The PDK used here is ASAP7 with modified .lib files: the timing, capacitance and power values were changed, while the .lef, .gds and wire RC files are unchanged. All results below are for the modified .lib, and differ from what the original PDK gives.

`src/rtl/coded_tx_ctrl.sv`:
```
// coded_tx_ctrl: packet sequencer in front of the LE Coded TX FEC encoder.
// Inserts CI + TERM1 after the access address and TERM2 after the CRC;
// drives restart/bypass/coding_indicator; uncoded packets run in bypass.
// Ports: aclk, areset (sync, active-high); start/phy_coded/ci_cfg request;
//   busy/done/err status; in_t* upstream bit stream; enc_restart,
//   enc_bypass, enc_ci and enc_t* encoder stream.
// Optional macro CODED_TX_CTRL_STATS_EN adds pkt_cnt[15:0], err_cnt[7:0].
module coded_tx_ctrl #(
    parameter int AA_BITS   = 32,
    parameter int TERM_BITS = 3
) (
    input  logic        aclk,
    input  logic        areset,
    input  logic        start,
    input  logic        phy_coded,
    input  logic [1:0]  ci_cfg,
    output logic        busy,
    output logic        done,
    output logic        err,
    input  logic        in_tdata,
    input  logic        in_tvalid,
    output logic        in_tready,
    input  logic        in_tlast,
    output logic        enc_restart,
    output logic        enc_bypass,
    output logic [1:0]  enc_ci,
    output logic        enc_tdata,
    output logic        enc_tvalid,
    input  logic        enc_tready,
    output logic        enc_tlast
`ifdef CODED_TX_CTRL_STATS_EN
    ,
    output logic [15:0] pkt_cnt,
    output logic [7:0]  err_cnt
`endif
);

    localparam int MAXB = (AA_BITS > TERM_BITS) ? AA_BITS : TERM_BITS;
    localparam int CW   = $clog2(MAXB + 1);
    localparam logic [CW-1:0] AA_LAST   = CW'(AA_BITS - 1);
    localparam logic [CW-1:0] TERM_LAST = CW'(TERM_BITS - 1);
    localparam logic [CW-1:0] CI_LAST   = CW'(1);

    typedef enum logic [2:0] {
        IDLE, PASS, AA, CI, TERM1, PDU, TERM2
    } state_t;

    state_t        state_q, state_d;
    logic [CW-1:0] cnt_q;
    logic [1:0]    ci_q;
    // coding indicator used during TERM2; S8 when the packet ended in AA
    logic [1:0]    term_ci_q;
    logic          done_q, err_q;
    logic          done_d, err_d, moved;

    assign busy = (state_q != IDLE);
    assign done = done_q;
    assign err  = err_q;

    always_comb begin
        state_d     = state_q;
        done_d      = 1'b0;
        err_d       = 1'b0;
        moved       = 1'b0;
        in_tready   = 1'b0;
        enc_tvalid  = 1'b0;
        enc_tdata   = 1'b0;
        enc_tlast   = 1'b0;
        enc_restart = 1'b0;
        enc_bypass  = 1'b0;
        enc_ci      = 2'd0;
        unique case (state_q)
            IDLE: begin
                if (start) begin
                    enc_restart = 1'b1;
                    state_d     = phy_coded ? AA : PASS;
                end
            end
            PASS: begin
                enc_bypass = 1'b1;
                enc_tvalid = in_tvalid;
                enc_tdata  = in_tdata;
                enc_tlast  = in_tlast;
                in_tready  = enc_tready;
                moved      = in_tvalid & enc_tready;
                if (moved && in_tlast) begin
                    done_d  = 1'b1;
                    state_d = IDLE;
                end
            end
            AA: begin
                enc_tvalid = in_tvalid;
                enc_tdata  = in_tdata;
                in_tready  = enc_tready;
                moved      = in_tvalid & enc_tready;
                if (moved) begin
                    if (in_tlast) begin
                        err_d   = 1'b1;
                        state_d = TERM2;
                    end else if (cnt_q == AA_LAST) begin
                        state_d = CI;
                    end
                end
            end
            CI: begin
                enc_tvalid = 1'b1;
                enc_tdata  = ci_q[cnt_q[0]];
                moved      = enc_tready;
                if (moved && cnt_q == CI_LAST)
                    state_d = TERM1;
            end
            TERM1: begin
                enc_tvalid = 1'b1;
                moved      = enc_tready;
                if (moved && cnt_q == TERM_LAST)
                    state_d = PDU;
            end
            PDU: begin
                enc_ci     = ci_q;
                enc_tvalid = in_tvalid;
                enc_tdata  = in_tdata;
                in_tready  = enc_tready;
                moved      = in_tvalid & enc_tready;
                if (moved && in_tlast)
                    state_d = TERM2;
            end
            TERM2: begin
                enc_ci     = term_ci_q;
                enc_tvalid = 1'b1;
                enc_tlast  = (cnt_q == TERM_LAST);
                moved      = enc_tready;
                if (moved && cnt_q == TERM_LAST) begin
                    done_d  = 1'b1;
                    state_d = IDLE;
                end
            end
            default: state_d = IDLE;
        endcase
    end

    always_ff @(posedge aclk) begin
        if (areset) begin
            state_q   <= IDLE;
            cnt_q     <= '0;
            ci_q      <= 2'd0;
            term_ci_q <= 2'd0;
            done_q    <= 1'b0;
            err_q     <= 1'b0;
        end else begin
            state_q <= state_d;
            done_q  <= done_d;
            err_q   <= err_d;
            if (state_d != state_q)
                cnt_q <= '0;
            else if (moved)
                cnt_q <= cnt_q + 1'b1;
            if (state_q == IDLE && start) begin
                ci_q      <= ci_cfg;
                term_ci_q <= ci_cfg;
            end
            if (err_d)
                term_ci_q <= 2'd0;
        end
    end

`ifdef CODED_TX_CTRL_STATS_EN
    always_ff @(posedge aclk) begin
        if (areset) begin
            pkt_cnt <= '0;
            err_cnt <= '0;
        end else begin
            if (done_q && pkt_cnt != '1)
                pkt_cnt <= pkt_cnt + 1'b1;
            if (err_q && err_cnt != '1)
                err_cnt <= err_cnt + 1'b1;
        end
    end
`endif

endmodule

```
`config.mk`:
```
export PLATFORM = asap7
export DESIGN_NAME = coded_tx_ctrl
export DESIGN_NICKNAME = d
export VERILOG_FILES = /design/src/rtl/coded_tx_ctrl.sv
export SDC_FILE = /design/constraint.sdc
export NUM_CORES = 1
export LEC_CHECK = 0
export BC_NLDM_LIB_FILES = /design/modified/asap7sc7p5t_AO_RVT_FF_nldm_211120.lib /design/modified/asap7sc7p5t_INVBUF_RVT_FF_nldm_220122.lib /design/modified/asap7sc7p5t_OA_RVT_FF_nldm_211120.lib /design/modified/asap7sc7p5t_SIMPLE_RVT_FF_nldm_211120.lib /design/modified/asap7sc7p5t_SEQ_RVT_FF_nldm_220123.lib
export BUFFER_PORTS_ARGS = -buffer_cell BUFx2_ASAP7_75t_R
export CORE_MARGIN = 1
export CORE_UTILIZATION = 57
export CORNER = BC
export CTS_BUF_LIST = BUFx8_ASAP7_75t_R
export CTS_CLUSTER_DIAMETER = 20
export DETAILED_ROUTE_END_ITERATION = 12
export HOLD_SLACK_MARGIN = 15.0
export PLACE_DENSITY = 0.92
export SYNTH_ARGS = -nofsm -noshare
export SYNTH_HDL_FRONTEND = slang
export SYNTH_SLANG_ARGS = --single-unit
```
`constraint.sdc`:
```
# times in ps, capacitances in fF
create_clock -name aclk -period 310 [get_ports aclk]
set_input_delay 15.5 -clock aclk [delete_from_list [all_inputs] [get_ports aclk]]
set_output_delay 15.5 -clock aclk [all_outputs]
set_load 0.5 [all_outputs]
```
`asap7_excerpts/config.mk`:
```
# Excerpt of asap7/config.mk
# The design's config.mk overrides what is set with ?=.
export DONT_USE_CELLS          = *x1p*_ASAP7* *xp*_ASAP7*
export DONT_USE_CELLS          += SDF* ICG*
export IO_PLACER_H             ?= M4
export IO_PLACER_V             ?= M5
export PLACE_DENSITY ?= 0.60
export MIN_ROUTING_LAYER       ?= M2
export MIN_CLK_ROUTING_LAYER   ?= M4
export MAX_ROUTING_LAYER       ?= M7
```
`asap7_excerpts/tech.lef`:
```
# Excerpt of asap7/lef/asap7_tech_1x_201209.lef
LAYER M1
  TYPE ROUTING ;
  DIRECTION VERTICAL ;
  PITCH 0.036 ;
  WIDTH 0.018 ;
END M1
LAYER M2
  TYPE ROUTING ;
  DIRECTION HORIZONTAL ;
  WIDTH 0.018 ;
  PITCH 0.045 0.036 ;
END M2
LAYER M3
  TYPE ROUTING ;
  DIRECTION VERTICAL ;
  PITCH 0.036 ;
  WIDTH 0.018 ;
END M3
LAYER M4
  TYPE ROUTING ;
  DIRECTION HORIZONTAL ;
  PITCH 0.048 ;
  WIDTH 0.024 ;
END M4
LAYER M5
  TYPE ROUTING ;
  DIRECTION VERTICAL ;
  PITCH 0.048 ;
  WIDTH 0.024 ;
END M5
LAYER M6
  TYPE ROUTING ;
  DIRECTION HORIZONTAL ;
  PITCH 0.064 ;
  WIDTH 0.032 ;
END M6
LAYER M7
  TYPE ROUTING ;
  DIRECTION VERTICAL ;
  PITCH 0.064 ;
  WIDTH 0.032 ;
  TYPE ROUTING ;
  DIRECTION VERTICAL ;
END M7
# Excerpt of asap7/lef/asap7sc7p5t_28_R_1x_220121a.lef
SITE asap7sc7p5t
  CLASS CORE ;
  SIZE 0.054 BY 0.270 ;
END asap7sc7p5t
```
`asap7_excerpts/setRC.tcl`:
```
# Excerpt of asap7/setRC.tcl
# Resistance in kohm and capacitance in fF, per um of wire. Final timing uses extracted values instead.
set_layer_rc -layer M2 -resistance 4.62311E-02 -capacitance 1.84542E-01
set_layer_rc -layer M3 -resistance 3.63251E-02 -capacitance 1.53955E-01
set_layer_rc -layer M4 -resistance 2.03083E-02 -capacitance 1.89434E-01
set_layer_rc -layer M5 -resistance 1.93005E-02 -capacitance 1.71593E-01
set_layer_rc -layer M6 -resistance 1.18619E-02 -capacitance 1.76146E-01
set_layer_rc -layer M7 -resistance 1.25311E-02 -capacitance 1.47030E-01
set_wire_rc -signal -resistance 3.23151E-02 -capacitance 1.73323E-01
set_wire_rc -clock -resistance 5.13971E-02 -capacitance 1.44549E-01
```
`asap7_excerpts/modified/cells.lib`:
```
/* Modified .lib (not the original ASAP7 values) */
/* An excerpt, not the whole library; the values are the modified ones that the flow read. It holds,
   for a selection of cell families, the type with the most instances after synthesis of the first
   run. Some cells of the worst setup path after synthesis of the first run are included. Delay
   tables are given for some arcs of that path, cut to the rows and columns near its slews and
   loads. Of an arc's conditions, only those that set its delay on the path are kept. Further tables
   are examples, with their first few index points only. Units and nominal conditions, the same in
   each file, are given once. Other cells, attributes and tables are omitted. */
/* /design/modified/asap7sc7p5t_AO_RVT_FF_nldm_211120.lib (modified) */
library (asap7sc7p5t_AO_RVT_FF_nldm_211120) {
  delay_model : table_lookup;
  capacitive_load_unit (1,ff);
  leakage_power_unit : "1pW";
  time_unit : "1ps";
  voltage_unit : "1V";
  input_threshold_pct_fall : 50;
  input_threshold_pct_rise : 50;
  nom_voltage : 0.77;
  output_threshold_pct_fall : 50;
  output_threshold_pct_rise : 50;
  slew_lower_threshold_pct_fall : 10;
  slew_lower_threshold_pct_rise : 10;
  slew_upper_threshold_pct_fall : 90;
  slew_upper_threshold_pct_rise : 90;
  lu_table_template (delay_template_7x7_x1) {
    variable_1 : input_net_transition;
    variable_2 : total_output_net_capacitance;
  }
  cell (AO21x1_ASAP7_75t_R) {
    area : 0.08748;
    leakage_power () {
      value : 107.44;
    }
    pin (Y) {
      direction : output;
      function : "(A1 * A2) + (B)";
      timing () {
        related_pin : "A1";
        timing_sense : positive_unate;
        timing_type : combinational;
        cell_rise (delay_template_7x7_x1) {
          index_1 ("5, 10, 20");
          index_2 ("0.72, 1.44");
          values ( \
            "10.2136, 12.0977", \
            "10.9408, 12.8281", \
            "12.1449, 14.0667" \
          );
        }
      }
    }
    pin (A1) {
      direction : input;
      capacitance : 0.638608;
      rise_capacitance : 0.638608;
      fall_capacitance : 0.629945;
    }
    pin (A2) {
      direction : input;
      capacitance : 0.653198;
      rise_capacitance : 0.653198;
      fall_capacitance : 0.653021;
    }
    pin (B) {
      direction : input;
      capacitance : 0.653497;
      rise_capacitance : 0.645623;
      fall_capacitance : 0.653497;
    }
  }
}
/* /design/modified/asap7sc7p5t_INVBUF_RVT_FF_nldm_220122.lib (modified) */
library (asap7sc7p5t_INVBUF_RVT_FF_nldm_211120) {
  lu_table_template (delay_template_7x7_x1) {
    variable_1 : input_net_transition;
    variable_2 : total_output_net_capacitance;
  }
  cell (BUFx12f_ASAP7_75t_R) {
    area : 0.26244;
    pin (Y) {
      direction : output;
      function : "A";
      timing () {
        related_pin : "A";
        timing_sense : positive_unate;
        timing_type : combinational;
        cell_rise (delay_template_7x7_x1) {
          index_1 ("20, 40");
          index_2 ("5.76, 11.52, 23.04, 46.08");
          values ( \
            "18.934, 21.186, 25.0568, 32.0984", \
            "23.026, 25.3154, 29.2516, 36.3445" \
          );
        }
      }
    }
    pin (A) {
      direction : input;
      capacitance : 2.99201;
      rise_capacitance : 2.99201;
      fall_capacitance : 2.98645;
    }
  }
  cell (BUFx3_ASAP7_75t_R) {
    area : 0.08748;
    leakage_power () {
      value : 253.102;
    }
    pin (Y) {
      direction : output;
      function : "A";
    }
    pin (A) {
      direction : input;
      capacitance : 0.79754;
      rise_capacitance : 0.797371;
      fall_capacitance : 0.79754;
    }
  }
  cell (INVx1_ASAP7_75t_R) {
    area : 0.04374;
    leakage_power () {
      value : 59.3615;
    }
    pin (Y) {
      direction : output;
      function : "!A";
    }
    pin (A) {
      direction : input;
      capacitance : 0.765762;
      rise_capacitance : 0.765719;
      fall_capacitance : 0.765762;
    }
  }
  cell (INVx8_ASAP7_75t_R) {
    area : 0.1458;
    pin (Y) {
      direction : output;
      function : "!A";
      timing () {
        related_pin : "A";
        timing_sense : negative_unate;
        timing_type : combinational;
        cell_fall (delay_template_7x7_x1) {
          index_1 ("10, 20");
          index_2 ("5.76, 11.52");
          values ( \
            "6.24243, 8.48602", \
            "7.76747, 10.6813" \
          );
        }
      }
    }
    pin (A) {
      direction : input;
      capacitance : 5.73596;
      rise_capacitance : 5.73596;
      fall_capacitance : 5.73217;
    }
  }
}
/* /design/modified/asap7sc7p5t_OA_RVT_FF_nldm_211120.lib (modified) */
library (asap7sc7p5t_OA_RVT_FF_nldm_211120) {
  lu_table_template (delay_template_7x7_x1) {
    variable_1 : input_net_transition;
    variable_2 : total_output_net_capacitance;
  }
  power_lut_template (power_template_7x7_x1) {
    variable_1 : input_transition_time;
    variable_2 : total_output_net_capacitance;
  }
  cell (OA211x2_ASAP7_75t_R) {
    area : 0.11664;
    leakage_power () {
      value : 180.187;
    }
    pin (Y) {
      direction : output;
      function : "(A1 * B * C) + (A2 * B * C)";
      timing () {
        related_pin : "C";
        timing_sense : positive_unate;
        timing_type : combinational;
        when : "(A1 * A2 * B)";
        cell_fall (delay_template_7x7_x1) {
          index_1 ("5, 10, 20");
          index_2 ("1.44, 2.88, 5.76");
          values ( \
            "22.2578, 24.6394, 28.4232", \
            "23.5099, 25.9024, 29.6967", \
            "26.2001, 28.5966, 32.3785" \
          );
        }
      }
      internal_power () {
        related_pin : "C";
        when : "(!A1 * A2 * B)";
        rise_power (power_template_7x7_x1) {
          index_1 ("5, 10");
          index_2 ("1.44, 2.88, 5.76");
          values ( \
            "0.3749, 0.384701, 0.399785", \
            "0.371423, 0.380892, 0.396107" \
          );
        }
      }
    }
    pin (A1) {
      direction : input;
      capacitance : 0.665634;
      rise_capacitance : 0.660066;
      fall_capacitance : 0.665634;
    }
    pin (A2) {
      direction : input;
      capacitance : 0.701615;
      rise_capacitance : 0.701182;
      fall_capacitance : 0.701615;
    }
    pin (B) {
      direction : input;
      capacitance : 0.537531;
      rise_capacitance : 0.537531;
      fall_capacitance : 0.529258;
    }
    pin (C) {
      direction : input;
      capacitance : 0.550131;
      rise_capacitance : 0.550131;
      fall_capacitance : 0.540145;
    }
  }
}
/* /design/modified/asap7sc7p5t_SIMPLE_RVT_FF_nldm_211120.lib (modified) */
library (asap7sc7p5t_SIMPLE_RVT_FF_nldm_250407) {
  lu_table_template (delay_template_7x7) {
    variable_1 : input_net_transition;
    variable_2 : total_output_net_capacitance;
  }
  power_lut_template (power_template_7x7) {
    variable_1 : input_transition_time;
    variable_2 : total_output_net_capacitance;
  }
  cell (AND4x1_ASAP7_75t_R) {
    area : 0.10206;
    cell_leakage_power : 87.6226;
    leakage_power () {
      value : 87.6226;
    }
    pin (Y) {
      direction : output;
      function : "(A * B * C * D)";
      timing () {
        related_pin : "A";
        timing_sense : positive_unate;
        timing_type : combinational;
        cell_rise (delay_template_7x7) {
          index_1 ("5, 10, 20");
          index_2 ("0.72, 1.44");
          values ( \
            "20.1764, 23.2348", \
            "21.4034, 24.4605", \
            "24.1501, 27.1932" \
          );
        }
      }
    }
    pin (A) {
      direction : input;
      capacitance : 0.815412;
      rise_capacitance : 0.813921;
      fall_capacitance : 0.815412;
    }
    pin (B) {
      direction : input;
      capacitance : 0.761185;
      rise_capacitance : 0.761185;
      fall_capacitance : 0.748112;
    }
    pin (C) {
      direction : input;
      capacitance : 0.759018;
      rise_capacitance : 0.759018;
      fall_capacitance : 0.744784;
    }
    pin (D) {
      direction : input;
      capacitance : 0.781269;
      rise_capacitance : 0.781269;
      fall_capacitance : 0.766132;
    }
  }
  cell (NAND2x1_ASAP7_75t_R) {
    area : 0.08748;
    cell_leakage_power : 104.423;
    leakage_power () {
      value : 104.423;
    }
    pin (Y) {
      direction : output;
      function : "(!A) + (!B)";
      timing () {
        related_pin : "A";
        timing_sense : negative_unate;
        timing_type : combinational;
        cell_rise (delay_template_7x7) {
          index_1 ("5, 10, 20");
          index_2 ("0.72, 1.44");
          values ( \
            "9.22838, 11.6111", \
            "11.1788, 13.5758", \
            "14.6302, 17.4822" \
          );
        }
      }
      internal_power () {
        related_pin : "B";
        rise_power (power_template_7x7) {
          index_1 ("5, 10");
          index_2 ("0.72, 1.44, 2.88");
          values ( \
            "0.32374, 0.353953, 0.381596", \
            "0.29527, 0.321483, 0.351971" \
          );
        }
      }
    }
    pin (A) {
      direction : input;
      capacitance : 1.46741;
      rise_capacitance : 1.46741;
      fall_capacitance : 1.42162;
    }
    pin (B) {
      direction : input;
      capacitance : 1.46955;
      rise_capacitance : 1.46736;
      fall_capacitance : 1.46955;
    }
  }
  cell (NOR2x1_ASAP7_75t_R) {
    area : 0.08748;
    cell_leakage_power : 88.076;
    leakage_power () {
      value : 88.076;
    }
    pin (Y) {
      direction : output;
      function : "(!A * !B)";
      timing () {
        related_pin : "A";
        timing_sense : negative_unate;
        timing_type : combinational;
        cell_rise (delay_template_7x7) {
          index_1 ("5, 10");
          index_2 ("0.72, 1.44");
          values ( \
            "7.75681, 9.91643", \
            "9.1501, 11.3786" \
          );
        }
      }
    }
    pin (A) {
      direction : input;
      capacitance : 1.1766;
      rise_capacitance : 1.13697;
      fall_capacitance : 1.1766;
    }
    pin (B) {
      direction : input;
      capacitance : 1.19253;
      rise_capacitance : 1.19253;
      fall_capacitance : 1.19041;
    }
  }
  cell (OR3x1_ASAP7_75t_R) {
    area : 0.08748;
    cell_leakage_power : 121.587;
    leakage_power () {
      value : 121.587;
    }
    pin (Y) {
      direction : output;
      function : "(A) + (B) + (C)";
      timing () {
        related_pin : "C";
        timing_sense : positive_unate;
        timing_type : combinational;
        cell_fall (delay_template_7x7) {
          index_1 ("5, 10, 20, 40");
          index_2 ("1.44, 2.88, 5.76");
          values ( \
            "24.7699, 29.4977, 37.6907", \
            "25.7504, 30.477, 38.6761", \
            "27.6273, 32.3562, 40.5623", \
            "30.5526, 35.418, 43.7401" \
          );
        }
      }
    }
    pin (A) {
      direction : input;
      capacitance : 0.614473;
      rise_capacitance : 0.614473;
      fall_capacitance : 0.613319;
    }
    pin (B) {
      direction : input;
      capacitance : 0.576396;
      rise_capacitance : 0.565372;
      fall_capacitance : 0.576396;
    }
    pin (C) {
      direction : input;
      capacitance : 0.607492;
      rise_capacitance : 0.595173;
      fall_capacitance : 0.607492;
    }
  }
  cell (XNOR2x1_ASAP7_75t_R) {
    area : 0.17496;
    cell_leakage_power : 255.116;
    leakage_power () {
      value : 255.116;
    }
    pin (Y) {
      direction : output;
      function : "(A * B) + (!A * !B)";
    }
    pin (A) {
      direction : input;
      capacitance : 2.0679;
      rise_capacitance : 2.01299;
      fall_capacitance : 2.0679;
    }
    pin (B) {
      direction : input;
      capacitance : 2.09007;
      rise_capacitance : 2.07249;
      fall_capacitance : 2.09007;
    }
  }
  cell (XOR2x2_ASAP7_75t_R) {
    area : 0.16038;
    pin (Y) {
      direction : output;
      function : "(A * !B) + (!A * B)";
      timing () {
        related_pin : "B";
        timing_sense : non_unate;
        timing_type : combinational;
        cell_rise (delay_template_7x7) {
          index_1 ("10, 20");
          index_2 ("1.44, 2.88");
          values ( \
            "27.6774, 30.5394", \
            "30.904, 33.7635" \
          );
        }
      }
    }
    pin (A) {
      direction : input;
      capacitance : 1.22487;
      rise_capacitance : 1.13002;
      fall_capacitance : 1.22487;
    }
    pin (B) {
      direction : input;
      capacitance : 1.33054;
      rise_capacitance : 1.33054;
      fall_capacitance : 1.3225;
    }
  }
}
/* /design/modified/asap7sc7p5t_SEQ_RVT_FF_nldm_220123.lib (modified) */
library (asap7sc7p5t_SEQ_RVT_FF_nldm_220123) {
  lu_table_template (delay_template_7x7) {
    variable_1 : input_net_transition;
    variable_2 : total_output_net_capacitance;
  }
  power_lut_template (passive_power_template_7x1) {
    variable_1 : input_transition_time;
  }
  cell (DFFHQNx1_ASAP7_75t_R) {
    area : 0.2916;
    leakage_power () {
      value : 418.94;
    }
    pin (QN) {
      direction : output;
      function : "IQN";
      timing () {
        related_pin : "CLK";
        timing_sense : non_unate;
        timing_type : rising_edge;
        cell_rise (delay_template_7x7) {
          index_1 ("5, 10");
          index_2 ("1.44, 2.88, 5.76");
          values ( \
            "33.7484, 38.7049, 47.001", \
            "35.1436, 40.1057, 48.4205" \
          );
        }
      }
    }
    pin (CLK) {
      direction : input;
      capacitance : 0.490689;
      rise_capacitance : 0.486402;
      fall_capacitance : 0.490689;
      internal_power () {
        when : "(!D * !QN)";
        fall_power (passive_power_template_7x1) {
          index_1 ("5, 10");
          values ( \
            "1.28469, 1.27432" \
          );
        }
      }
    }
    pin (D) {
      direction : input;
      capacitance : 0.584069;
      rise_capacitance : 0.584069;
      fall_capacitance : 0.582101;
    }
    ff (IQN,IQNN) {
      clocked_on : "CLK";
      next_state : "!D";
    }
  }
}
```
(results with the modified .lib)
# ---- Word level (Yosys, flattened, before mapping)
# Cells that the tools add are included.
dict set report totals {
  mem_bits_ro 0
  word_cells 57
  ramBits 0
  n_memories 0
  out_inout_bits 11
  latchBits 0
  register_bits 15
}
dict set report classes {
  shift 0
  n_eq_ne 10
  muxes 28
  n_lt_le_gt_ge 1
  reduce_logical 10
  addsub 1
  n_div 0
  mul 0
  n_bitwise 1
}
# cell n
set ops {}
lappend ops {{$mux 3} 9}
lappend ops {{$pmux 3 s7} 1}
lappend ops {{$mux 1} 11}
lappend ops {{$pmux 1 s2} 5}
lappend ops {{$eq 3x3->1 const B} 3}
lappend ops {{$add 6x1->6 const B} 1}
lappend ops {{$eq 3x2->1 const B} 2}
lappend ops {{$eq 6x1->1 const B} 1}
lappend ops {{$eq 6x2->1 const B} 1}
lappend ops {{$eq 6x5->1 const B} 1}
lappend ops {{$reduce_or 3->1} 2}
lappend ops {{$logic_and 1x1->1} 4}
lappend ops {{$pmux 2 s2} 1}
lappend ops {{$reduce_or 2->1} 2}
lappend ops {{$eq 3x1->1 const B} 1}
lappend ops {{$logic_not 3->1} 1}
lappend ops {{$ne 3x3->1} 1}
lappend ops {{$reduce_bool 3->1} 1}
lappend ops {{$lt 1x2->1 const B} 1}
lappend ops {{$mux 2} 1}
lappend ops {{$and 1x1->1} 1}

# ---- Depth between registers and ports, before layout
# Gate-level depths: netlist of the first run.
dict set report logic_depth {
  word_depth 7
  depth_mapped 8
}

# ---- Worst setup path before layout of the first run
# OpenSTA, ideal clock, no wires.
dict set report synth_path {
  path_type {reg-to-reg}
  startpoint {reg state_q[0]}
  endpoint {reg cnt_q[4]}
  t_arrival_ps 226.7
  synth_period_minus_slack_ps 240.5
  stages_incl_launch_ff 9
  path_slack_ps 69.5
  cell_sequence {DFFHQNx1 BUFx12f INVx8 OA211x2 OR5x1 BUFx3 OR3x1 XOR2x2 AND4x1}
}
dict set report synth_via {
  elab_chain_len 6
  word_cells_on_any_way 22
  cone_classes {eq/ne: 7; mux: 11; reduce/logical: 4}
}
# item line_no
set synth_lines {}
lappend synth_lines {{from (decl)} 48} ;# state_t state_q, state_d;
lappend synth_lines {{from (signal assigned)} 150} ;# state_q <= state_d;
lappend synth_lines {{$mux 3} 100} ;# end else if (cnt_q == AA_LAST) begin
lappend synth_lines {{$mux 3} 97} ;# if (in_tlast) begin
lappend synth_lines {{$mux 3} 96} ;# if (moved) begin
lappend synth_lines {{$pmux 3 s7} 72} ;# unique case (state_q)
lappend synth_lines {{$ne 3x3->1} 153} ;# if (state_d != state_q)
lappend synth_lines {{$reduce_or 2->1 (no line)} --}
lappend synth_lines {{to (signal assigned)} 156} ;# cnt_q <= cnt_q + 1'b1;
lappend synth_lines {{to (decl)} 49} ;# logic [CW-1:0] cnt_q;
# Several ways; a longest one is shown, not always the timed one.
# A chain may end at the register's enable or synchronous reset.

# ---- Worst setup path in the final report of the first run
# Ends and elaborated chain as after synthesis.

# ---- Cells and area after synthesis of the first run, for the excerpt's cell types
# lib_cell n total_area_um2
set synth_cell_usage {}
lappend synth_cell_usage {DFFHQNx1 15 4.374}
lappend synth_cell_usage {INVx1 14 0.612}
lappend synth_cell_usage {NAND2x1 10 0.875}
lappend synth_cell_usage {OA211x2 7 0.816}
lappend synth_cell_usage {NOR2x1 7 0.612}
lappend synth_cell_usage {AND4x1 6 0.612}
lappend synth_cell_usage {AO21x1 5 0.437}
lappend synth_cell_usage {OR3x1 4 0.350}
lappend synth_cell_usage {XNOR2x1 2 0.350}
lappend synth_cell_usage {XOR2x2 2 0.321}
lappend synth_cell_usage {BUFx3 2 0.175}
lappend synth_cell_usage {BUFx12f 1 0.262}
lappend synth_cell_usage {INVx8 1 0.146}
lappend synth_cell_usage {{types not in the excerpt (18)} 40 4.330}
lappend synth_cell_usage {total 116 14.274}

# ---- Cell delays on the worst setup path before layout of the first run
# OpenSTA, ideal clock, no wires.
dict set report synth_launch {
  path_type {reg-to-reg}
  launch_clk_at_ps 0.0
}
# lib_cell arc edges input_slew_ps fanout load_fF arc_delay_ps out_arrival_ps
set synth_path_arcs {}
lappend synth_path_arcs {DFFHQNx1 CLK->QN rise->rise 0.0 1 2.99 37.6 37.6}
lappend synth_path_arcs {BUFx12f A->Y rise->rise 24.1 8 14.59 23.1 60.7}
lappend synth_path_arcs {INVx8 A->Y rise->fall 15.1 6 5.25 6.8 67.5}
lappend synth_path_arcs {OA211x2 C->Y fall->fall 7.7 3 2.24 24.3 91.7}
lappend synth_path_arcs {OR5x1 D->Y fall->fall 10.9 1 0.80 36.0 127.8}
lappend synth_path_arcs {BUFx3 A->Y fall->fall 13.3 5 4.55 21.6 149.4}
lappend synth_path_arcs {OR3x1 C->Y fall->fall 13.1 2 2.02 28.3 177.6}
lappend synth_path_arcs {XOR2x2 B->Y fall->rise 17.1 1 0.81 28.7 206.3}
lappend synth_path_arcs {AND4x1 A->Y rise->rise 8.0 1 0.58 20.3 226.7}
dict set report synth_capture {
  t_arrival_ps 226.7
  required_ps 296.1
  path_slack_ps 69.5
}

(results with the modified .lib)
==> key figures, run 1 <==
Drt
  • Pre-Repair DR Iteration Count: 2
  • Total Routed Length: 301 um
  • Routed len/inst: 1.69 um
  • DRT iter0 DRCs: 78
  • Vias: 1,251
  • Via density per instance: 7.03
  • DRC: 0
  • DRT antenna net count: 0

Pwr
  • Sw power: 61.6 uW
  • P_int: 257 uW
  • Power share of the clock group: 0.334
  • Comb power frac: 0.204
  • Leakage power: 20.3 nW
  • VDD IR max: 7.29 mV
  • Pwr Density: 18,500 nW/um^2
  • Seq pwr share: 0.462
  • Switching share of power: 0.193

Outcome
  • Outcome: completed

Die
  • Die H: 7.00 um
  • I/O pin count: 21
  • Die Wd: 7.00 um
  • Die Area: 49.1 sq um
  • Starting Density: 0.591
  • Core box area: 24.1 sq um
  • Site row count: 18

Synthesis
  • Sequential fraction of the synthesis area: 0.306
  • Netlist cell types: 31
  • Syn nets: 126
  • Mean Syn Cell Area: 0.123 sq um
  • Mapped Area: 14.3 sq um
  • #FFs+latches synth: 15
  • Synth warn: 1
  • Synthesized instance count: 116

Critical path
  • FF-to-FF path depth: 6
  • Critical-path cell list: NAND2x2 > AOI21x1 > OR5x1 > OR3x1 > XOR2x2 > AND4x1
  • R2R Setup Slk: 43 ps
  • Launch point of the worst path: state_q[0]
  • Worst-path fanout max: 8
  • Family with the most delay on the worst path: simple AND/OR/NAND/NOR gates
  • Crit-path slowest cell: DFFHQNx1
  • CP endpoint: cnt_q[4]
  • Peak per-stage delay on the critical path: 69 ps
  • Crit path capture type: flip-flop
  • Critical Path AT: 301 ps
  • Reg2reg start: state_q[0]
  • Kind of critical path: flip-flop to flip-flop
  • Critical path buffers and inverters: 0
  • Worst path required time: 343 ps
  • Crit path depth: 6
  • CP Launch Type: flip-flop
  • Worst r2r dst: cnt_q[4]

Final layout
  • Fin area: 17.3 sq um
  • Layout Nets: 153
  • Fillers: 128
  • Antenna cells: 0
  • Final Non-Filler Cells: 178
  • Area grow syn2layout: 21.0%
  • Commonest non-fill, non-tap cells in the layout: BUFx2, INVx1, DFFHQNx1
  • Util after Layout: 0.716
  • Commonest non-fill, non-tap cell in the layout: BUFx2
  • Layout cell share with drive strength beyond 1: 0.408

Timing
  • Fmax: 3740 MHz
  • Max-slew headroom: 0.709
  • Fin Setup TNS: 0 ps
  • Worst Tran Pin Value: 93.2 ps
  • Final cycle utilization of the critical path: 0.862
  • Skew final: 1.26 ps
  • Final setup vio count: 0
  • Tmin final: 267 ps
  • RSZ-0062 raised after global routing: no
  • Final Hold Violating Endpoints: 0
  • Slew Viols, Final: 0
  • Fin Hold WS: 15.8 ps

Global routing
  • Largest net degree at the start of global routing: 16
  • Total gr overflow: 0
  • GRT Total Usage: 0.0807
  • First-pass GRT wire length: 509 um
  • Vias in the first global route: 1,120

Clock network
  • Worst skew pair latency: 40 ps
  • Post-CTS setup buffers: 0
  • Post_cts resized: 0
  • Num Clock Sinks: 15
  • Worst-case clock buffer depth: 2
  • CTS tree: built
  • Clock buffer count from CTS: 3
  • Hold buffer count at CTS: 7
  • H-tree depth: 1
  • Clk slew on worst S/H paths: 12 ps
  • Root Driver: BUFx8

Placed design
  • Port Buffer Count: 20
  • RePlAce Congestion: 0.470
  • Placed Area: 16.2 sq um
  • Placed cell count: 167
  • HPWL Detailed: 219 um

Job
  • Max_cap viols: 0

Hold path
  • Worst Hold Class: primary input to flip-flop
[registers in the layout (all words and copies together) (netlist names)]
name       count
ci_q           2
cnt_q          6
done           1
err            1
state_q        3
term_ci_q      2
[cell usage after synthesis (all sizes together)]
library cell / number / area (sq um)
NOR2: 7 / 0.612
OR3: 4 / 0.350
AOI21: 2 / 0.233
OR5: 2 / 0.233
XOR2: 2 / 0.321
INV: 15 / 0.758
AND2: 5 / 0.437
AND3: 6 / 0.539
OAI21: 2 / 0.233
OA22: 1 / 0.146
OA211: 7 / 0.816
AND5: 3 / 0.350
OR2: 2 / 0.175
OR4: 3 / 0.321
DFFHQN: 15 / 4.37
AO32: 2 / 0.233
AO21: 5 / 0.437
OA21: 4 / 0.408
XNOR2: 2 / 0.350
NAND2: 12 / 1.17
OAI22: 2 / 0.292
AND4: 7 / 0.729
OA222: 1 / 0.175
BUF: 5 / 0.583
[per-stage QoR]
step	setup slack, ps	power [mW]
3_5_place_dp	42.0	0.212
2_1_floorplan	69.5	0.200
4_1_cts	45.7	0.319
3_3_place_gp	48.4	0.211
5_1_grt	36.7	0.325
6_report	42.7	0.319
[routing by layer]
layer,share of wire,wire length (um),GRT usage,vias up
M5,0.050,15,0.0370,2
M4,0.10,31,0.0160,21
M2,0.35,104,0.178,637
M3,0.50,149,0.162,128
M6,0,0,0,0
M7,0,0,0,-
M1,-,-,-,463
[power groups by stage]
stage | registers [mW] | clock network (mW) | logic (mW)
6_report | 0.147 | 0.106 | 0.0651
4_1_cts | 0.147 | 0.107 | 0.0647
3_3_place_gp | 0.151 | 0 | 0.0606
5_1_grt | 0.148 | 0.110 | 0.0673
2_1_floorplan | 0.147 | 0 | 0.0532
3_5_place_dp | 0.151 | 0 | 0.0612
[layout make-up]
type	count	area, sq um	share of cell area
multi-input cells	81	8.56	0.495
flip-flops and latches	15	4.37	0.253
repair buffers	27	1.97	0.114
well taps	36	1.05	0.0608
inverters	15	0.758	0.0439
clock buffers	3	0.525	0.0304
clock inverters	1	0.0437	0.00253
[worst register-to-register path, stage delays in order (launching register included)]
cell and delay, ps:
DFFHQNx1 69, NAND2x2 37, AOI21x1 15, OR5x1 55, OR3x1 34, XOR2x2 30, AND4x1 21
[cell families (layout without fill, tap and decap cells)]
| logic type | after synthesis | count (layout) | synth area share |
|---|---|---|---|
| xor+xnor | 4 | 4 | 0.0470 |
| buf+inv | 20 | 46 | 0.0940 |
| simple gates | 51 | 51 | 0.344 |
| flops | 15 | 15 | 0.306 |
| compound gates | 26 | 26 | 0.208 |
[worst min path at each step]
stage / slack, ps / from / cells past startpoint / end
finish: 16 / phy_coded / 4 / state_q[0]
global route: 16 / phy_coded / 4 / state_q[0]
CTS: 16 / ci_cfg[0] / 4 / ci_q[0]
detailed placement: 34 / areset / 2 / state_q[0]
global placement: 34 / areset / 2 / state_q[0]
floorplan: 13 / areset / 1 / state_q[0]
Power figures use the tool's default switching activity.
==> run 2: changes to the inputs <==
ABC_AREA = 1   (was unset)
CORE_UTILIZATION = 59   (was 57)
(results with the modified .lib)
==> run 2 against run 1 <==
Global-route usage down 0.36 points. First-iteration DRC count down 50%. Setup slack better by 31 ps. Clock skew up 0.40 ps. Hold slack better by 0.46 ps. Power up 73%. Register-to-register slack better by 35 ps. Largest cell class unchanged. Clock power about the same.
==> key figures, run 2 <==
Outcome
  • Outcome: completed

Drt
  • M4 WL post-DR: 46 um
  • Routed len/inst: 1.59 um
  • Total Routed Length: 349 um
  • M3 WL: 175 um
  • DRC: 0
  • DRT antenna net count: 0
  • Pre-Repair DR Iteration Count: 2
  • DRT iter0 DRCs: 39
  • Vias: 1,393
  • DRT M2 WL: 122 um
  • Via density per instance: 6.33

Clock network
  • Worst skew pair latency: 40 ps
  • Worst-case clock buffer depth: 2
  • Clk slew on worst S/H paths: 12 ps
  • Root Driver: BUFx8
  • Post-CTS setup buffers: 0
  • Num Clock Sinks: 15
  • CTS tree: built
  • Clock buffer count from CTS: 3
  • H-tree depth: 1

Synthesis
  • Mean Syn Cell Area: 0.124 sq um
  • Mapped Area: 19.1 sq um
  • Synth warn: 1
  • Synth Flop Type: DFFHQNx1
  • #FFs+latches synth: 15
  • Area contributors post-synth: DFFHQNx1, NAND2x1, AO21x1
  • Post-synth ARST share: 0
  • Sequential fraction of the synthesis area: 0.228
  • Syn nets: 164
  • Synthesized instance count: 154
  • Most frequent cells after synthesis: NAND2x1, AO21x1, DFFHQNx1, INVx1, NOR2x1
  • Most frequent cell after synthesis: NAND2x1
  • Synth top area share: 0.228
  • Area leader, netlist: DFFHQNx1
  • Netlist cell types: 28

Timing
  • Max-slew headroom: 0.693
  • Fin Setup TNS: 0 ps
  • Fin Hold WS: 16.3 ps
  • RSZ-0062 raised after global routing: no
  • Skew final: 1.65 ps
  • Final Hold Violating Endpoints: 0
  • Final setup vio count: 0
  • Slew Viols, Final: 0
  • Final cycle utilization of the critical path: 0.762
  • Fmax: 4230 MHz
  • Worst Tran Pin Value: 98.4 ps
  • Tmin final: 236 ps

Die
  • Starting Density: 0.625
  • Die H: 7.70 um
  • Core box area: 30.6 sq um
  • I/O pin count: 21
  • Die Area: 59.2 sq um
  • Site row count: 20
  • Die Wd: 7.70 um

Critical path
  • Worst path required time: 295 ps
  • Critical Path AT: 221 ps
  • Kind of critical path: flip-flop to primary output
  • FF-to-FF path depth: 8
  • Worst-path fanout max: 9
  • Crit path capture type: primary output
  • Worst r2r dst: cnt_q[3]
  • R2R Setup Slk: 77 ps
  • Reg2reg start: state_q[1]
  • CP Launch Type: flip-flop

Global routing
  • Vias in the first global route: 1,379
  • Largest net degree at the start of global routing: 11
  • GRT Total Usage: 0.0770
  • Total gr overflow: 0
  • First-pass GRT wire length: 593 um

Pwr
  • VDD IR max: 10.2 mV
  • Leakage power: 24.8 nW
  • Pwr Density: 25,400 nW/um^2

Final layout
  • Commonest non-fill, non-tap cells in the layout: BUFx2, NAND2x1, INVx1
  • Antenna cells: 0
  • Biggest register: cnt_q
  • Layout cell share with drive strength beyond 1: 0.372
  • Layout Nets: 191
  • Fillers: 152
  • Biggest regs: cnt_q: 6 flops, state_q: 3 flops
  • Fin area: 21.7 sq um
  • Max reg flops: 6
  • Commonest non-fill, non-tap cell in the layout: BUFx2
  • Area grow syn2layout: 13.1%

Hold path
  • Hold Path Depth: 4
  • Hold Path Sink: term_ci_q[1]
  • Worst Hold Class: primary input to flip-flop
  • HP Start: ci_cfg[1]

Placed design
  • Port Buffer Count: 20
  • RePlAce Congestion: 0.535
  • HPWL Detailed: 278 um
  • Placed Area: 20.4 sq um

Job
  • Max_cap viols: 0
[run 2: cell count changes after synthesis, moves of 4 or more]
cell and change:
AND4x1 -6, AO21x1 +10, AOI211x1 +7, AOI21x1 +8
NAND2x1 +7, NOR2x1 +8, NOR2x2 +4, OA211x2 -7
OR3x1 -4
[run 2: kinds of logic (layout without fill, tap and decap cells)]
| kind of cell | Yosys count | after routing | share of synthesized area |
|---|---|---|---|
| flops | 15 | 15 | 0.228 |
| buf+inv | 27 | 53 | 0.129 |
| xor+xnor | 5 | 5 | 0.0427 |
| compound gates | 50 | 50 | 0.300 |
| simple gates | 57 | 57 | 0.299 |
[run 2: worst max-delay path, stage by stage, from the launching register on]
cell,delay [ps]
DFFHQNx1,75
NOR2x1,41
AO21x1,20
AO21x2,23
BUFx2,20
[run 2: routing by layer]
layer  global-route usage  up-vias  share of wire
M1                      -      559              -
M2                  0.163      739           0.35
M3                  0.160       88           0.50
M4                 0.0318        7           0.13
M5                 0.0173        0          0.011
M6                      0        0              0
M7                      0        -              0
[run 2: layout make-up]
cell class,count,area [sq um],share of cell area
multi-input cells,112,12.3,0.568
inverters,20,1.14,0.0525
well taps,40,1.17,0.0539
repair buffers,29,2.11,0.0976
clock inverters,1,0.0437,0.00202
flip-flops and latches,15,4.37,0.202
clock buffers,3,0.525,0.0242
[run 2: report_power, final]
part	leakage, nW	total [mW]	switching (mW)	internal [mW]
Sequential	6.84	0.190	0.0291	0.161
Clock	0.916	0.106	0.0251	0.0812
Combinational	17.0	0.254	0.140	0.115
Total	24.8	0.551	0.194	0.357
[run 2: metrics by stage]
step / utilization / instances / total power, mW / worst slack, ps
2_1_floorplan: - / 154 / 0.457 / 118
3_3_place_gp: 0.667 / 207 / 0.435 / 85.0
3_5_place_dp: 0.667 / 207 / 0.439 / 78.4
4_1_cts: 0.707 / 220 / 0.550 / 75.3
5_1_grt: 0.707 / 220 / 0.563 / 68.1
6_report: 0.707 / 220 / 0.551 / 73.7
[run 2: worst max path at each step]
stage / start / end / slack, ps / cells after the start
6_report: state_q[1] / enc_tvalid / 74 / 4
5_1_grt: state_q[1] / enc_tvalid / 68 / 4
4_1_cts: state_q[1] / enc_tvalid / 75 / 4
3_5_place_dp: state_q[1] / cnt_q[3] / 78 / 7
3_3_place_gp: state_q[1] / cnt_q[1] / 85 / 7
2_1_floorplan: cnt_q[5] / cnt_q[0] / 118 / 8
[run 2: repair_timing]
item,4_1_cts,5_1_grt
gates resized for setup,0,0
endpoints found under the setup margin,0,0
endpoints found under the hold margin,8,0
hold buffers,9,0
==> run 3: changes to the inputs <==
clock period = 220 ps   (was 310 ps; I/O delays follow)
(results with the modified .lib)
==> run 3 against run 2 <==
Flip-flop and latch count is the same. Combinational power grew 70%. Highest routed layer unchanged. Non-clock buffer count grew 12. Power grew 51%. Die area is the same. Clock skew grew 0.48 ps. Final cell count grew 5.5%.
==> key figures, run 3 (synthesis gave the netlist of run 2 again) <==
Final layout
  • Biggest register: cnt_q
  • Fillers: 159
  • Commonest non-fill, non-tap cell in the layout: BUFx2
  • Antenna cells: 0
  • Max reg flops: 6
  • Layout cell share with drive strength beyond 1: 0.422
  • Commonest non-fill, non-tap cells in the layout: BUFx2, NAND2x1, INVx1, NOR2x1, AO21x1
  • Register area: 4.39 sq um
  • Combined area of the multi-input logic cells: 12.3 sq um
  • Biggest regs: cnt_q: 6 flops, state_q: 3 flops
  • Fin area: 22.8 sq um
  • Area grow syn2layout: 19.0%
  • Layout Nets: 203

Timing
  • Final setup vio count: 0
  • Skew final: 2.13 ps
  • RSZ-0062 raised after global routing: no
  • Slew Viols, Final: 0
  • Final cycle utilization of the critical path: 0.947
  • Fin Setup TNS: 0 ps
  • Fmax: 4800 MHz
  • Worst Tran Pin Value: 58.5 ps
  • Worst setup margin: 11.6 ps
  • Fin Hold WS: 23.5 ps
  • Max-slew headroom: 0.817
  • Final Hold Violating Endpoints: 0
  • Tmin final: 208 ps

Die
  • Core box area: 30.6 sq um
  • Site row count: 20
  • Die H: 7.70 um
  • Die Wd: 7.70 um
  • Die Area: 59.2 sq um
  • I/O pin count: 21
  • Starting Density: 0.625

Clock network
  • CTS tree: built
  • Worst-case clock buffer depth: 2
  • H-tree depth: 1
  • Clock buffer count from CTS: 3
  • Post-CTS setup buffers: 0
  • Num Clock Sinks: 15
  • Clk slew on worst S/H paths: 13 ps
  • Root Driver: BUFx8
  • Worst skew pair latency: 41 ps

Drt
  • DRT antenna net count: 0
  • Routed len/inst: 1.65 um
  • Total Routed Length: 382 um
  • Pre-Repair DR Iteration Count: 3
  • Vias: 1,415
  • DRC: 0
  • Via density per instance: 6.10
  • DRT iter0 DRCs: 22

Pwr
  • Pwr Density: 36,500 nW/um^2
  • Leakage power: 27.5 nW
  • VDD IR max: 15.1 mV
  • Pwr Total: 831 uW

Global routing
  • Total gr overflow: 0
  • First-pass GRT wire length: 639 um
  • Vias in the first global route: 1,417
  • Largest net degree at the start of global routing: 10
  • GRT Total Usage: 0.0848

Critical path
  • CP Launch Type: flip-flop
  • Peak per-stage delay on the critical path: 36 ps
  • Kind of critical path: flip-flop to flip-flop
  • Crit path capture type: flip-flop
  • Worst-path fanout max: 9
  • Critical path buffers and inverters: 2
  • Most frequent CP cell: AOI21x1
  • Critical Path AT: 238 ps
  • Critical-path cell list: BUFx6f > NOR2x1 > NAND2x1 > AOI21x1 > INVx1 > AOI21x1 > NOR2x2 > NAND2x2 > AOI211x1
  • Worst path required time: 249 ps
  • R2R Setup Slk: 12 ps
  • Crit-path slowest cell: DFFHQNx1
  • Family with the most delay on the worst path: simple AND/OR/NAND/NOR gates

Job
  • Max_cap viols: 0

Hold path
  • Worst Hold Class: primary input to flip-flop

Placed design
  • HPWL Detailed: 307 um
  • RePlAce Congestion: 0.532
  • Place WS: 0.538 ps
  • Placed Area: 21.2 sq um
  • Port Buffer Count: 20

Outcome
  • Outcome: completed
-- run 3: layer usage --
layer	share of wire	vias to the layer above	wire length, um	track usage
M7	0	-	0	0
M6	0	0	0	0
M5	0.010	0	4	0.0195
M4	0.11	5	43	0.0304
M3	0.54	81	207	0.193
M2	0.33	746	127	0.163
M1	-	583	-	-
-- run 3: report_power, final --
part / total [mW] / leakage (nW) / internal, mW / switching [mW]
Sequential: 0.248 / 6.95 / 0.228 / 0.0201
Clock: 0.153 / 0.945 / 0.115 / 0.0379
Combinational: 0.431 / 19.6 / 0.204 / 0.227
-- run 3: through the flow --
step | std cells | utilization
final | 232 | 0.744
after global routing | 232 | 0.744
after CTS | 232 | 0.744
after detailed placement | 215 | 0.694
after global placement | 215 | 0.694
after floorplan | 154 | -
-- run 3: final timing paths --
check / end / cells past startpoint / start
worst min register to register: term_ci_q[1] / 3 / term_ci_q[1]
worst min-delay path: state_q[1] / 4 / areset
worst max-delay path: cnt_q[3] / 9 / state_q[0]
worst max register to register: cnt_q[3] / 9 / state_q[0]
-- run 3: cell type report --
cell class | instances | share of cell area
Clock buffer | 3 | 0.0230
Clock inverter | 1 | 0.00256
Inverter | 20 | 0.0499
Multi-Input combinational cell | 112 | 0.539
Sequential cell | 15 | 0.193
Tap cell | 40 | 0.0512
Timing Repair Buffer | 41 | 0.141
-- run 3: timing repair --
| action | in CTS | in global routing |
|---|---|---|
| endpoints found under the hold margin | 9 | 0 |
| hold buffers | 13 | 0 |
| endpoints found under the setup margin | 1 | 0 |
| gates resized for setup | 1 | 0 |
-- run 3: worst register-to-register path, stage by stage, from the launching register on --
cell and delay, ps:
DFFHQNx1 36, BUFx6f 24, NOR2x1 30, NAND2x1 28
AOI21x1 13, INVx1 11, AOI21x1 11, NOR2x2 13
NAND2x2 17, AOI211x1 14
